File: config.mk
export PLATFORM = asap7
export DESIGN_NAME = inverter_pipe
export DESIGN_NICKNAME = d
export VERILOG_FILES = /design/src/rtl/inverter_pipe.sv
export SDC_FILE = /design/constraint.sdc
export NUM_CORES = 1
export LEC_CHECK = 0
export BUFFER_PORTS_ARGS = -buffer_cell BUFx2_ASAP7_75t_R
export CORE_MARGIN = 1
export CORE_UTILIZATION = 52
export CORNER = TC
export CTS_CLUSTER_SIZE = 20
export DETAILED_ROUTE_END_ITERATION = 10
export PLACE_DENSITY = 0.79
export SYNTH_ARGS = -nofsm -noshare
export SYNTH_HDL_FRONTEND = slang
export SYNTH_SLANG_ARGS = --single-unit
File: constraint.sdc
# times in ps, capacitances in fF
create_clock -name clk -period 263 [get_ports clk]
set_clock_uncertainty 5 [all_clocks]
set_input_delay 52.6 -clock clk [delete_from_list [all_inputs] [get_ports clk]]
set_output_delay 52.6 -clock clk [all_outputs]
set_load 5 [all_outputs]
File: src/rtl/inverter_pipe.sv
// Pipelined configurable inverter for a valid/ready data stream.
// Ports:
//   clk, rst_n            - clock, asynchronous active-low reset
//   cfg_load/mode/mask    - configuration strobe, mode (00 pass, 01 all,
//                           10 masked, 11 alternate) and per-bit mask
//   cnt_clr               - synchronous clear of inv_count
//   in_data/valid/ready   - upstream stream (in_ready is combinational)
//   out_data/valid/ready  - downstream stream (registered)
//   inv_count             - saturating count of delivered inverted beats
module inverter_pipe #(
    parameter int unsigned DATA_WIDTH  = 32,
    parameter int unsigned PIPE_STAGES = 2,
    parameter int unsigned CNT_WIDTH   = 16
) (
    input  logic                  clk,
    input  logic                  rst_n,
    input  logic                  cfg_load,
    input  logic [1:0]            cfg_mode,
    input  logic [DATA_WIDTH-1:0] cfg_mask,
    input  logic                  cnt_clr,
    input  logic [DATA_WIDTH-1:0] in_data,
    input  logic                  in_valid,
    output logic                  in_ready,
    output logic [DATA_WIDTH-1:0] out_data,
    output logic                  out_valid,
    input  logic                  out_ready,
    output logic [CNT_WIDTH-1:0]  inv_count
);

    localparam int unsigned LAST = PIPE_STAGES - 1;

    // Reject unsupported pipeline depths at elaboration.
    generate
        if (PIPE_STAGES < 1 || PIPE_STAGES > 4) begin : g_bad_stages
            $error("inverter_pipe: PIPE_STAGES must be in 1..4");
        end
    endgenerate

    logic [1:0]            mode_q;
    logic [DATA_WIDTH-1:0] mask_q;
    logic                  toggle_q;

    logic [DATA_WIDTH-1:0] data_q [PIPE_STAGES];
    logic [PIPE_STAGES-1:0] valid_q;
    logic [PIPE_STAGES-1:0] inv_q;

    logic [CNT_WIDTH-1:0]  cnt_q;

    logic                  advance;
    logic                  accept;
    logic                  inv_hs;
    logic [DATA_WIDTH-1:0] eff_mask;

    // Whole pipeline moves together; it stalls only when the output is held.
    assign advance  = ~valid_q[LAST] | out_ready;
    assign in_ready = advance;
    assign accept   = in_valid & advance;

    assign out_data  = data_q[LAST];
    assign out_valid = valid_q[LAST];
    assign inv_count = cnt_q;

    assign inv_hs = valid_q[LAST] & out_ready & inv_q[LAST];

    // Mask applied to the beat being accepted, from the active configuration.
    always_comb begin
        eff_mask = '0;
        case (mode_q)
            2'b00:   eff_mask = '0;
            2'b01:   eff_mask = '1;
            2'b10:   eff_mask = mask_q;
            default: eff_mask = toggle_q ? '1 : '0;
        endcase
    end

    // Active configuration and alternate-mode toggle; a load wins over a toggle.
    always_ff @(posedge clk or negedge rst_n) begin
        if (!rst_n) begin
            mode_q   <= 2'b00;
            mask_q   <= '0;
            toggle_q <= 1'b0;
        end else if (cfg_load) begin
            mode_q   <= cfg_mode;
            mask_q   <= cfg_mask;
            toggle_q <= 1'b0;
        end else if (accept && mode_q == 2'b11) begin
            toggle_q <= ~toggle_q;
        end
    end

    // Shift register of beats with their valid and inverted flags.
    always_ff @(posedge clk or negedge rst_n) begin
        if (!rst_n) begin
            for (int i = 0; i < int'(PIPE_STAGES); i++) begin
                data_q[i] <= '0;
            end
            valid_q <= '0;
            inv_q   <= '0;
        end else if (advance) begin
            data_q[0]  <= in_data ^ eff_mask;
            valid_q[0] <= in_valid;
            inv_q[0]   <= |eff_mask;
            for (int i = 1; i < int'(PIPE_STAGES); i++) begin
                data_q[i]  <= data_q[i-1];
                valid_q[i] <= valid_q[i-1];
                inv_q[i]   <= inv_q[i-1];
            end
        end
    end

    // Saturating count of delivered inverted beats; clear has priority.
    always_ff @(posedge clk or negedge rst_n) begin
        if (!rst_n) begin
            cnt_q <= '0;
        end else if (cnt_clr) begin
            cnt_q <= '0;
        end else if (inv_hs && cnt_q != {CNT_WIDTH{1'b1}}) begin
            cnt_q <= cnt_q + CNT_WIDTH'(1);
        end
    end

endmodule

==> results summary, run 1 <==
The data required time of the critical path is roughly 320 ps. The power per unit of standard cell area came out at 13000 mW/mm². After layout, the worst path uses 101% of the clock period. The largest net degree at the start of global routing came out at 120. The detailed-router iteration count before antenna repair came out at 4.

In this run the remaining antenna-violating nets after routing total 0. The total number of nets in the final design came out at 1087. Relative to the synthesized area, the layout overhead comes to 34.3%.

The first-pass GRT wire length came out at approximately 3100 µm. The via count of the first global-routing pass came out at approximately 6400. The static power due to leakage is 95.7 nW. The checks that failed: hold timing, setup timing. The mapped cell area came out at 95.1 µm². The initial DRC count is 238. In the routed layout, each cell is associated on average with a via count of 6.33.

Setup repair after global routing could not meet its margin everywhere. The global-route congestion overflow total is 0. At the end of routability-driven placement, the weighted congestion stood at 0.578. Leaving out fill and tap cells, the most frequent cell in the layout is BUFx2_ASAP7_75t_R. Summing all flip-flop and latch instances after layout gives ~45 µm². The count of synthesis-stage warnings from yosys came out at 1. The initial core utilization came out at 53.4%.

The worst path buffer plus inverter count came out at 1. The type of the worst setup path is flip-flop to flip-flop. The total detailed-routing wirelength is 1990 µm. The total number of clock tree sinks is 119. The run finished, with violations left.

The min-delay analysis places its worst path in the category primary input to asynchronous set/reset pin. The setup slack after layout is -3.06 ps. The CTS tree is built.

The kind of launch point of the worst setup path is a flip-flop. The footprint of the multi-input gates is about 41 µm². The M2 capacity usage during global routing came out at 22.8%. After floorplanning, the core was divided into 49 placement rows. The share of layout cells above drive strength 1 came out at 40.7%. The cell sitting at the root of the clock tree is a BUFx4_ASAP7_75t_R. The number of buffers on the longest clock path is 2.

The XOR/XNOR share of the synthesized area is 0.169%. The clock insertion delay at the later pin of the skew report came out at 83 ps. The global routing M4 resource utilization is 3.07%.

The highest ir drop seen on vdd is 0.00400 V. The synthesized-area fraction occupied by adder cells is 0%. The final-report hold violation count is 1.

The total inserted antenna cells is 0. The number of instances in the synthesized netlist came out at around 660. The routed wirelength normalized by instance count came out at 1.77 µm.

By area, the combinational part of the netlist is dominated by compound AO/OA/AOI/OAI gates. The number of levels the H-tree was split into came out at 4. The power consumption came out at around 1.7 mW. The number of register bits inferred by synthesis came out at 119.

The post-synthesis cell type count came out at 29. Wire segments on M3 add up to about 990 µm in the final route. The overall routing resource usage came out at 9.72%. The busiest metal layer after global routing is M2.

Global routing used around a fifth of the available M3 tracks. On the worst path, the slowest cell contributes a delay of 60 ps. STA classifies the critical path endpoint as a flip-flop. In this run the vertical extent of the chip is between 15 and 20 µm.

For the finished layout, the period the worst path requires is ~270 ps. The routed design uses 197 µm of M4 wire. Counting the fill cells in the layout gives approximately 860. The die is 15.5 µm wide. Broken down by cell family, the worst path's largest delay share belongs to simple AND/OR/NAND/NOR gates. The area inside the core boundary came out at 178 µm². For the worst setup path, the data arrival time is 322 ps.

Along the worst path, the maximum fanout reaches 8. The critical path goes through OR4x1 > OR5x1 > BUFx6f > OR3x1 > AOI21x1. The number of buffers added on ports is 121. In the final routing, the length of wire on M2 measures about 700 µm. The post-CTS clock slew at the launch and capture registers of the worst setup and hold paths came out at 14 ps. Sequential cells were found to cover 47.5% of the synthesized design area. The via total after detailed routing is 7111. The actual transition at the worst max-transition pin came out at approximately 270 ps. Timing analysis after detailed placement gives a worst setup slack of -7.94 ps. The synthesized netlist devotes 21.0% of its cell area to simple gates.

Based on the critical path, the design can be clocked at up to 3.76 GHz. Each instance of the synthesized netlist takes up on average 0.145 µm². The floorplan step defined a die boundary enclosing 241 µm².

The tightest hold path in the finished design has a slack of -5.78 ps. During I/O placement, the number of pins put on the boundary was approximately 120. The post-detailed-route DRC marker count is 0. The number of buffers created by CTS is 17. The worst relative slew slack came out at between 10% and 20%.

The total half-perimeter wirelength after legalization and detailed placement came out at 1310 µm. In the layout the commonest cells are 206 x BUFx2_ASAP7_75t_R, 119 x DFFASRHQNx1_ASAP7_75t_R, 119 x TIEHIx1_ASAP7_75t_R, 75 x NOR2x1_ASAP7_75t_R, 70 x INVx1_ASAP7_75t_R. The total of endpoints with negative setup slack in the final report came out at 1. The count of maximum capacitance violations is 0. The max-slew violation count is 0. Summing the areas of all compound-gate instances in the mapped netlist gives roughly 22% of the synthesized area. The slowest stage cell on the critical path is DFFASRHQNx1_ASAP7_75t_R.
metrics by stage:
stage | area [µm²] | cells | utilization (%) | setup TNS, ps
3_3_place_gp | 111 | 961 | 62.3 | -7.00
6_report | 128 | 1123 | 71.8 | -3.06
2_1_floorplan | 101 | 775 | - | -85.3
5_1_grt | 128 | 1123 | 71.8 | -68.7
4_1_cts | 124 | 1096 | 69.9 | -11.4
3_5_place_dp | 111 | 961 | 62.3 | -14.5
path summary, 6_finish.rpt:
kind                                       to  slack, ps         start  cells past startpoint
worst max register to register  inv_count[15]         -3  inv_count[0]                      5
max in group asynchronous          data_q[35]        162         rst_n                      3
worst min register to register     valid_q[1]         52    valid_q[0]                      1
worst min-delay path              out_data[6]         -6         rst_n                      3
min in group clk                    mode_q[0]          5   cfg_mode[0]                      3
worst max-delay path            inv_count[15]         -3  inv_count[0]                      5
layout make-up:
class,count,share of cell area (%)
clock buffer,23,3.51
clock inverter,6,0.377
inverter,87,3.28
multi-input combinational,378,32.1
sequential,119,35.3
tap,98,2.24
tie,119,4.08
timing repair buffer,293,19.1
registers in the layout, indices dropped and copies added (netlist names):
| register | flops |
|---|---|
| data_q | 32 |
| mask_q | 32 |
| out_data | 32 |
| inv_count | 16 |
| inv_q | 2 |
| mode_q | 2 |
| valid_q | 2 |
| toggle_q | 1 |
worst reg2reg max path, delay by kind of cell (launching register included):
kind	cells	stage delay [ps]
AND/OR/NAND/NOR	3	138
flip-flops	1	60
buffers and inverters	1	27
AO/OA/AOI/OAI	1	14
power by group:
| part | internal (mW) | leakage, nW | switching (mW) |
|---|---|---|---|
| clock network | 0.356 | 7.14 | 0.216 |
| registers | 0.545 | 20.6 | 0.0555 |
| logic | 0.219 | 67.9 | 0.270 |
| total | 1.12 | 95.7 | 0.542 |
repair_timing:
action	4_1_cts	5_1_grt
hold endpoints to repair	103	12
pin swaps	7	5
gates resized for setup	29	43
hold buffers	91	12
setup buffers	15	15
endpoints found under the setup margin	19	30
cells in the mapped netlist (all sizes together):
cell       instances  area share [%]
AND2               2            0.18
AND3              40             3.7
AND4              10             1.1
AND5               5            0.61
AO21              44             4.0
AO31              33             8.1
AOI21              6            0.74
AOI22              1            0.15
AOI221             1            0.21
BUF               72             5.6
DFFASRHQN        119              47
INV               87             4.0
NAND2             39             3.6
NAND3              2            0.34
NOR2              75             6.9
NOR3               2            0.34
OA21              32             3.4
OA211              4            0.49
OAI21             37             4.5
OR3               36             3.3
OR4                5            0.55
OR5                3            0.37
TIEHI              1           0.046
XNOR2              1            0.17
logic make-up (layout without fill, tap and decap cells):
| kind of cell | count (synthesis) | after routing |
|---|---|---|
| buf+inv | 159 | 409 |
| xor+xnor | 1 | 1 |
| compound gates | 158 | 158 |
| flops | 119 | 119 |
| simple gates | 219 | 219 |
| other cells | 1 | 119 |
routing by layer:
metal,part of all wire [%],vias to the layer above
M7,0,-
M5,3.8,0
M2,36,3793
M4,9.9,82
M6,0,0
M3,50,489
M1,-,2747
Power figures use the tool's default switching activity.
==> inputs of run 2 (changes only) <==
--- a/config.mk
+++ b/config.mk
@@ -12,6 +12,8 @@
 export CTS_CLUSTER_SIZE = 20
 export DETAILED_ROUTE_END_ITERATION = 10
 export PLACE_DENSITY = 0.79
+export RECOVER_POWER = 50
+export SLEW_MARGIN = 20
 export SYNTH_ARGS = -nofsm -noshare
 export SYNTH_HDL_FRONTEND = slang
 export SYNTH_SLANG_ARGS = --single-unit
==> run 2 against run 1 <==
Compared with the run above:
- the run ends with capacitance limit, slew limit, setup timing unresolved
- die area unchanged
- critical path type unchanged
- global-route usage unchanged
- cell count did not move
- combinational power about the same
- core utilization is 0.082 points lower
==> results summary, run 2 (same netlist as run 1, synthesis figures left out) <==
After clock tree synthesis, the clock-pin slew on the worst setup and hold paths is 14 ps. Dividing total power by cell area gives a power density of approximately 13000 mW/mm². The total detailed-routing wirelength is 1980 µm. The total I/O pin count came out at between 100 and 150. The die covers roughly 240 µm². TritonCTS built the clock tree. In the layout the commonest cells are 208 x BUFx2_ASAP7_75t_R, 119 x DFFASRHQNx1_ASAP7_75t_R, 119 x TIEHIx1_ASAP7_75t_R, 75 x NOR2x1_ASAP7_75t_R, 70 x INVx1_ASAP7_75t_R. Headroom to the max-slew limit came out at -66.2%. The floorplan has 49 rows.

The area overhead of the layout relative to synthesis came out at 34.2%. The largest net degree at the start of global routing came out at 120. Detailed placement ended at an HPWL of 1310 µm. The ratio of routed vias to standard cells is 6.32. For this design, the sink count on the clock tree is 119. The run finished, with violations left. The cell sitting at the root of the clock tree is a BUFx4_ASAP7_75t_R. STA classifies the critical path endpoint as a flip-flop. Routability-driven placement finished with a final weighted congestion of 0.578. The non-filler instance count after layout is roughly 1100. The number of filler cells placed in the layout came out at 861. The count of maximum capacitance violations is 1. Setup violations remaining at the end of the flow were counted as 3. For this run, the detailed router's first-pass iteration total came to 4. Once layout is done, the placed cells without fillers occupy 128 µm². The total inserted antenna cells is 0.

The path class of the tightest hold or removal check is primary input to flip-flop. The kind of launch point of the worst setup path is a flip-flop. For the worst setup path, the data arrival time is roughly 320 ps. The critical path is of the flip-flop to flip-flop type.

The first-pass GRT wire length is 3070 µm. The number of placed cells counting well taps is about 960. For this configuration, the core starts out at a cell density of 53.4%.

The highest ir drop seen on vdd came out at 0.00400 V. Setup slack on the critical path of the routed design comes to -3.71 ps. The final reports fail on capacitance limit, slew limit, setup timing. For this run, design rule violations remaining after detail routing come to 0. For the finished layout, the period the worst path requires is ~270 ps. The remaining antenna violation count is 0. The final layout contains between 1000 and 1500 nets. The routed wirelength normalized by instance count came out at around 1.8 µm. Measured along the x axis, the die boundary spans 15.5 µm.

The data required time of the critical path is 319 ps. The max-slew violation count came out at between 100 and 150. Of the available clock period, the critical path in the final layout requires 101%. Setup total negative slack on the finished layout was measured at -4.49 ps. Input and output buffers added on the ports amount to 121. After global routing the overflow that remains totals 0. Leaving out fill and tap cells, the most frequent cell in the layout is BUFx2_ASAP7_75t_R. The share of layout cells above drive strength 1 came out at between 40 and 50%.

The placed instances occupy a cell area of 111 µm². Across every metal layer, demand over resource in global routing totals 9.72%. For the worst-skew pair, the clock arrives at the later sink with an insertion delay of a little over 80 ps. Counting along the longest clock path gives a buffer depth of 2. The static power due to leakage is 95.4 nW. The final-report hold violation count was 0. The floorplan step defined a core boundary enclosing between 150 and 200 µm².

The via total after detailed routing is 7093. The detailed router finished its first iteration with 266 violations. The actual transition at the worst max-transition pin came out at 532 ps. The via count of the first global-routing pass is 6446. Timing would allow up to 3.75 GHz. Setup repair after global routing could not meet its margin everywhere. The H-tree generated during clock tree synthesis spans 4 levels. The number of buffers created by CTS came out at 17. The die extent in y is 15.5 µm.

The maximum net fanout on the critical path is 8.
## run 2: cell type report
type	count	area, µm²	share of cell area [%]
inverters	87	4.18	3.28
clock buffers	23	4.48	3.51
clock inverters	6	0.481	0.377
flip-flops and latches	119	45.1	35.4
well taps	98	2.86	2.24
tie cells	119	5.21	4.08
repair buffers	293	24.2	19.0
multi-input cells	378	41.0	32.1
## run 2: per-layer routing
layer  global-route usage [%]  share of wire, %  routed length, µm
M4                       3.07               9.7                193
M2                       22.8                36                710
M3                       18.8                50                999
M6                          0                 0                  0
M7                          0                 0                  0
M5                       3.21               3.8                 76
## run 2: worst max-delay path, stage by stage, from the launching register on
cell and delay [ps]:
DFFASRHQNx1_ASAP7_75t_R 60, OR4x1_ASAP7_75t_R 49, OR5x1_ASAP7_75t_R 53, BUFx6f_ASAP7_75t_R 27, OR3x1_ASAP7_75t_R 35, AOI21x1_ASAP7_75t_R 14
## run 2: final timing paths
| path | from | end | slack, ps | cells after the start |
|---|---|---|---|---|
| setup / recovery | inv_count[0] | inv_count[15] | -4 | 5 |
| hold / removal | cfg_mode[0] | mode_q[0] | 5 | 3 |
| setup reg to reg | inv_count[0] | inv_count[15] | -4 | 5 |
| hold reg to reg | valid_q[0] | valid_q[1] | 52 | 1 |
| max in group asynchronous | rst_n | mask_q[20] | 34 | 3 |
| min in group asynchronous | rst_n | out_data[7] | 113 | 3 |
## run 2: through the flow
stage / worst slack, ps / util, % / power [mW] / hold slack (ps)
5_1_grt: -7.35 / 71.7 / 1.71 / 0.664
3_5_place_dp: -7.94 / 62.3 / 1.06 / 51.9
3_3_place_gp: -4.28 / 62.3 / 1.05 / 51.9
4_1_cts: -6.41 / 69.9 / 1.66 / 0.0764
2_1_floorplan: -18.7 / - / 0.984 / 26.4
6_report: -3.71 / 71.7 / 1.66 / 5.07
## run 2: power by group
part           leakage [nW]  switching (mW)  internal [mW]  total (mW)
clock network          7.14           0.216          0.356       0.573
logic                  67.7           0.270          0.219       0.489
registers              20.6          0.0555          0.546       0.601
## run 2: what timing repair did
action,in CTS,in global routing
hold buffers,91,12
endpoints found under the hold margin,103,12
pin swaps,7,5
setup buffers,15,15
endpoints found under the setup margin,19,30
gates resized for setup,29,43
==> inputs of run 3 (changes only) <==
--- a/config.mk
+++ b/config.mk
@@ -5,6 +5,7 @@
 export SDC_FILE = /design/constraint.sdc
 export NUM_CORES = 1
 export LEC_CHECK = 0
+export ABC_AREA = 1
 export BUFFER_PORTS_ARGS = -buffer_cell BUFx2_ASAP7_75t_R
 export CORE_MARGIN = 1
 export CORE_UTILIZATION = 52
==> run 3 against run 2 <==
Compared with the run above:
- the run ends with setup timing unresolved
- total power is 1.3% higher
- die area is 2.0% lower
- combinational power is 2% lower
- sequential share of layout area is 1.1 points higher
- final area is 3.1% lower
- clock-buffer cell count is 1 higher
- setup slack worse by 13 ps
- hold slack better by 0.28 ps
- flip-flop and latch count stayed put
- critical endpoint is now inv_count[5]
- largest power group is now clock
- highest routed layer unchanged
==> results summary, run 3 <==
The worst endpoint data arrival time came out at 335 ps. The final-report hold violation count came out at 0. The clock root buffer is BUFx4_ASAP7_75t_R.

The detailed-router iteration count before antenna repair came out at 4. Setup repair after global routing could not meet its margin everywhere. The post-CTS clock slew at the launch and capture registers of the worst setup and hold paths came out at approximately 15 ps. Sorting the synthesized cells by area gives the leading types as DFFASRHQNx1_ASAP7_75t_R 49%, NOR2x1_ASAP7_75t_R 11%, AO21x1_ASAP7_75t_R 11%, OAI21x1_ASAP7_75t_R 5.5%, BUFx2_ASAP7_75t_R 4.8%.

In this run the static leakage power is 92.9 nW. The worst path buffer plus inverter count is 2. The detailed router placed around 6600 vias in this run. The total inserted antenna cells came out at 0. The maximum cell stage delay along the critical path came out at just over 60 ps. The die is between 15 and 20 µm tall. The routed wirelength normalized by instance count is 1.69 µm. The maximum net fanout on the critical path came out at 6. The worst min-delay path class is primary input to flip-flop. The most used flip-flop cell after synthesis is DFFASRHQNx1_ASAP7_75t_R.

For this design, the slowest cell found on the critical path is DFFASRHQNx1_ASAP7_75t_R. The final clock period utilization by the worst path came out at 106%. For this run, the number of Yosys warnings is 1. In this run the count of I/O pins placed on the die edge is roughly 120. After routing the design area is 124 µm². The part of the Yosys area used for sequential elements came out at 48.6%. In the post-route analysis, the smallest setup slack over all paths is -16.6 ps. The post-synthesis cell type count is 28. Setup violations remaining at the end of the flow were counted as 18. Among cell families on the critical path, the largest total delay comes from simple AND/OR/NAND/NOR gates. The placer's final routability congestion estimate is 0.563. The highest ir drop seen on vdd is 0.00629 V. The area overhead of the layout relative to synthesis is 33.2%.

The CTS tree is built. The area of the die came out at 236 µm². The total half-perimeter wirelength after legalization and detailed placement came out at around 1300 µm. In the synthesized netlist, the number of instances is 654. The clock insertion delay at the later pin of the skew report came out at between 80 and 90 ps. The share of layout cells above drive strength 1 is around 37%.

In the layout the commonest cells are 186 x BUFx2_ASAP7_75t_R, 119 x DFFASRHQNx1_ASAP7_75t_R, 119 x TIEHIx1_ASAP7_75t_R, 115 x NOR2x1_ASAP7_75t_R, 114 x AO21x1_ASAP7_75t_R. The initial core utilization is between 50% and 60%. The largest total area in the synthesized netlist belongs to DFFASRHQNx1_ASAP7_75t_R. The number of buffers on the longest clock path is 2. The number of levels the H-tree was split into is 4. The fraction of registers with async set/reset is 100%. The data required time of the critical path is 319 ps.

The total detailed-routing wirelength is 1870 µm. The max-slew violation count came out at 0. The initial DRC count came out at 169. The overall routing resource usage came out at 9.71%. The kind of launch point of the worst setup path is a flip-flop. The first global-routing pass estimated 2890 µm of wire.

By count the netlist is led by 119 x DFFASRHQNx1_ASAP7_75t_R, 116 x NOR2x1_ASAP7_75t_R, 114 x AO21x1_ASAP7_75t_R, 71 x INVx1_ASAP7_75t_R, 61 x BUFx2_ASAP7_75t_R. The worst relative slew slack is about three fifths. The ratio of routed vias to standard cells came out at around 6. The top achievable clock speed is 3.58 GHz.

The power per unit of standard cell area came out at 13600 mW/mm². The die boundary width came out at 15.4 µm. The core region is 176 µm². The flow ran to the end, but the final reports show violations. The total number of nets in the final design came out at 1066. A synthesized cell averages 0.142 µm². The number of register bits inferred by synthesis is 119. At the end of the flow the core is filled with cells to 70.3%. The area of placed instances is 109 µm². The remaining antenna violation count came out at 0. The global-route congestion overflow total is 0. The largest net degree at the start of global routing is 70. Leaving out fill and tap cells, the most frequent cell in the layout is BUFx2_ASAP7_75t_R. The worst hold slack after final layout is roughly 5.3 ps. The actual transition at the worst max-transition pin came out at between 100 and 150 ps. The worst setup path is captured at a flip-flop. The number of buffers added on ports is 121. The clock period minus final worst setup slack came out at 280 ps. The mapped cell area came out at 92.8 µm². The final reports fail on setup timing.

The top cell type by area accounts for 48.6% of the synthesized area. For this run, design rule violations remaining after detail routing come to 0. The critical path goes through BUFx3 > NOR2x1 > NAND2x1 > NOR2x2 > NAND3x2 > OAI21x1 > BUFx3 > AND2x6 > OAI21x1. The via count of the first global-routing pass is 6137. The count of maximum capacitance violations came out at 0. The number of buffers created by CTS came out at 17. The total number of clock tree sinks came out at 119. The count of standard-cell rows came out at between 40 and 50. The critical path is of the flip-flop to flip-flop type. In the post-synthesis netlist, the cell with the most instances is DFFASRHQNx1_ASAP7_75t_R.
run 3: cell count changes in the layout (fill, tap and decap cells not counted), sizes merged, moves of 22 or more:
cell   previous run  this run
AND3             40         5
AO21             44       114
AO31             33         0
BUF             316       291
NAND2            39        17
NOR2             75       118
run 3: kinds of logic (layout without fill, tap and decap cells):
kind of cell,after synthesis,in the layout,synth area share (%)
AO/OA/AOI/OAI,187,187,19.6
XOR/XNOR,21,21,3.63
buffers and inverters,140,375,8.94
flip-flops,119,119,48.6
other,1,119,0.0471
AND/OR/NAND/NOR,186,186,19.2
run 3: power breakdown:
part	leakage (nW)	switching (mW)	internal, mW
Combinational	65.1	0.269	0.211
Sequential	20.1	0.0579	0.539
Clock	7.73	0.231	0.377
Total	92.9	0.557	1.13
run 3: final cells by class:
cell class / instances / area [µm²]
clock buffer: 24 / 4.68
clock inverter: 8 / 0.700
fill: 867 / 52.1
inverter: 76 / 3.81
multi-input combinational: 394 / 39.5
sequential: 119 / 45.1
tap: 98 / 2.86
tie: 119 / 5.21
timing repair buffer: 267 / 21.8
run 3: per-layer routing:
layer,global-route usage (%),wire length (µm)
M2,22.8,708
M3,18.4,917
M4,3.48,158
M5,3.40,81
M6,0,0
M7,0,0
run 3: worst reg2reg max path: stages (launching register included):
cell and delay [ps]:
DFFASRHQNx1_ASAP7_75t_R 61, BUFx3_ASAP7_75t_R 23, NOR2x1_ASAP7_75t_R 11, NAND2x1_ASAP7_75t_R 23, NOR2x2_ASAP7_75t_R 23, NAND3x2_ASAP7_75t_R 18, OAI21x1_ASAP7_75t_R 22, BUFx3_ASAP7_75t_R 32
AND2x6_ASAP7_75t_R 28, OAI21x1_ASAP7_75t_R 14
run 3: final timing paths:
kind,from,to,slack [ps],depth (start not counted)
min,in_data[29],data_q[61],5,5
max reg2reg,inv_count[6],inv_count[5],-17,9
min in group asynchronous,rst_n,inv_count[10],36,4
min reg2reg,valid_q[0],valid_q[1],50,1
max,inv_count[6],inv_count[5],-17,9
max in group asynchronous,rst_n,out_data[7],166,4
run 3: per-stage QoR:
step | std cells | worst slack (ps) | setup TNS (ps) | power [mW]
floorplan | 772 | -35.1 | -360 | 0.988
global placement | 966 | 0.484 | 0 | 1.05
detailed placement | 966 | -5.46 | -14.6 | 1.06
CTS | 1077 | -8.94 | -93.4 | 1.68
global route | 1105 | -24.8 | -361 | 1.73
finish | 1105 | -16.6 | -169 | 1.68
run 3: repair_timing:
item / CTS / global route
pin swaps: 6 / 3
gates cloned: 1 / 0
setup endpoints to repair: 20 / 32
gates resized for setup: 46 / 14
hold endpoints to repair: 64 / 18
setup buffers: 17 / 16
hold buffers: 61 / 13
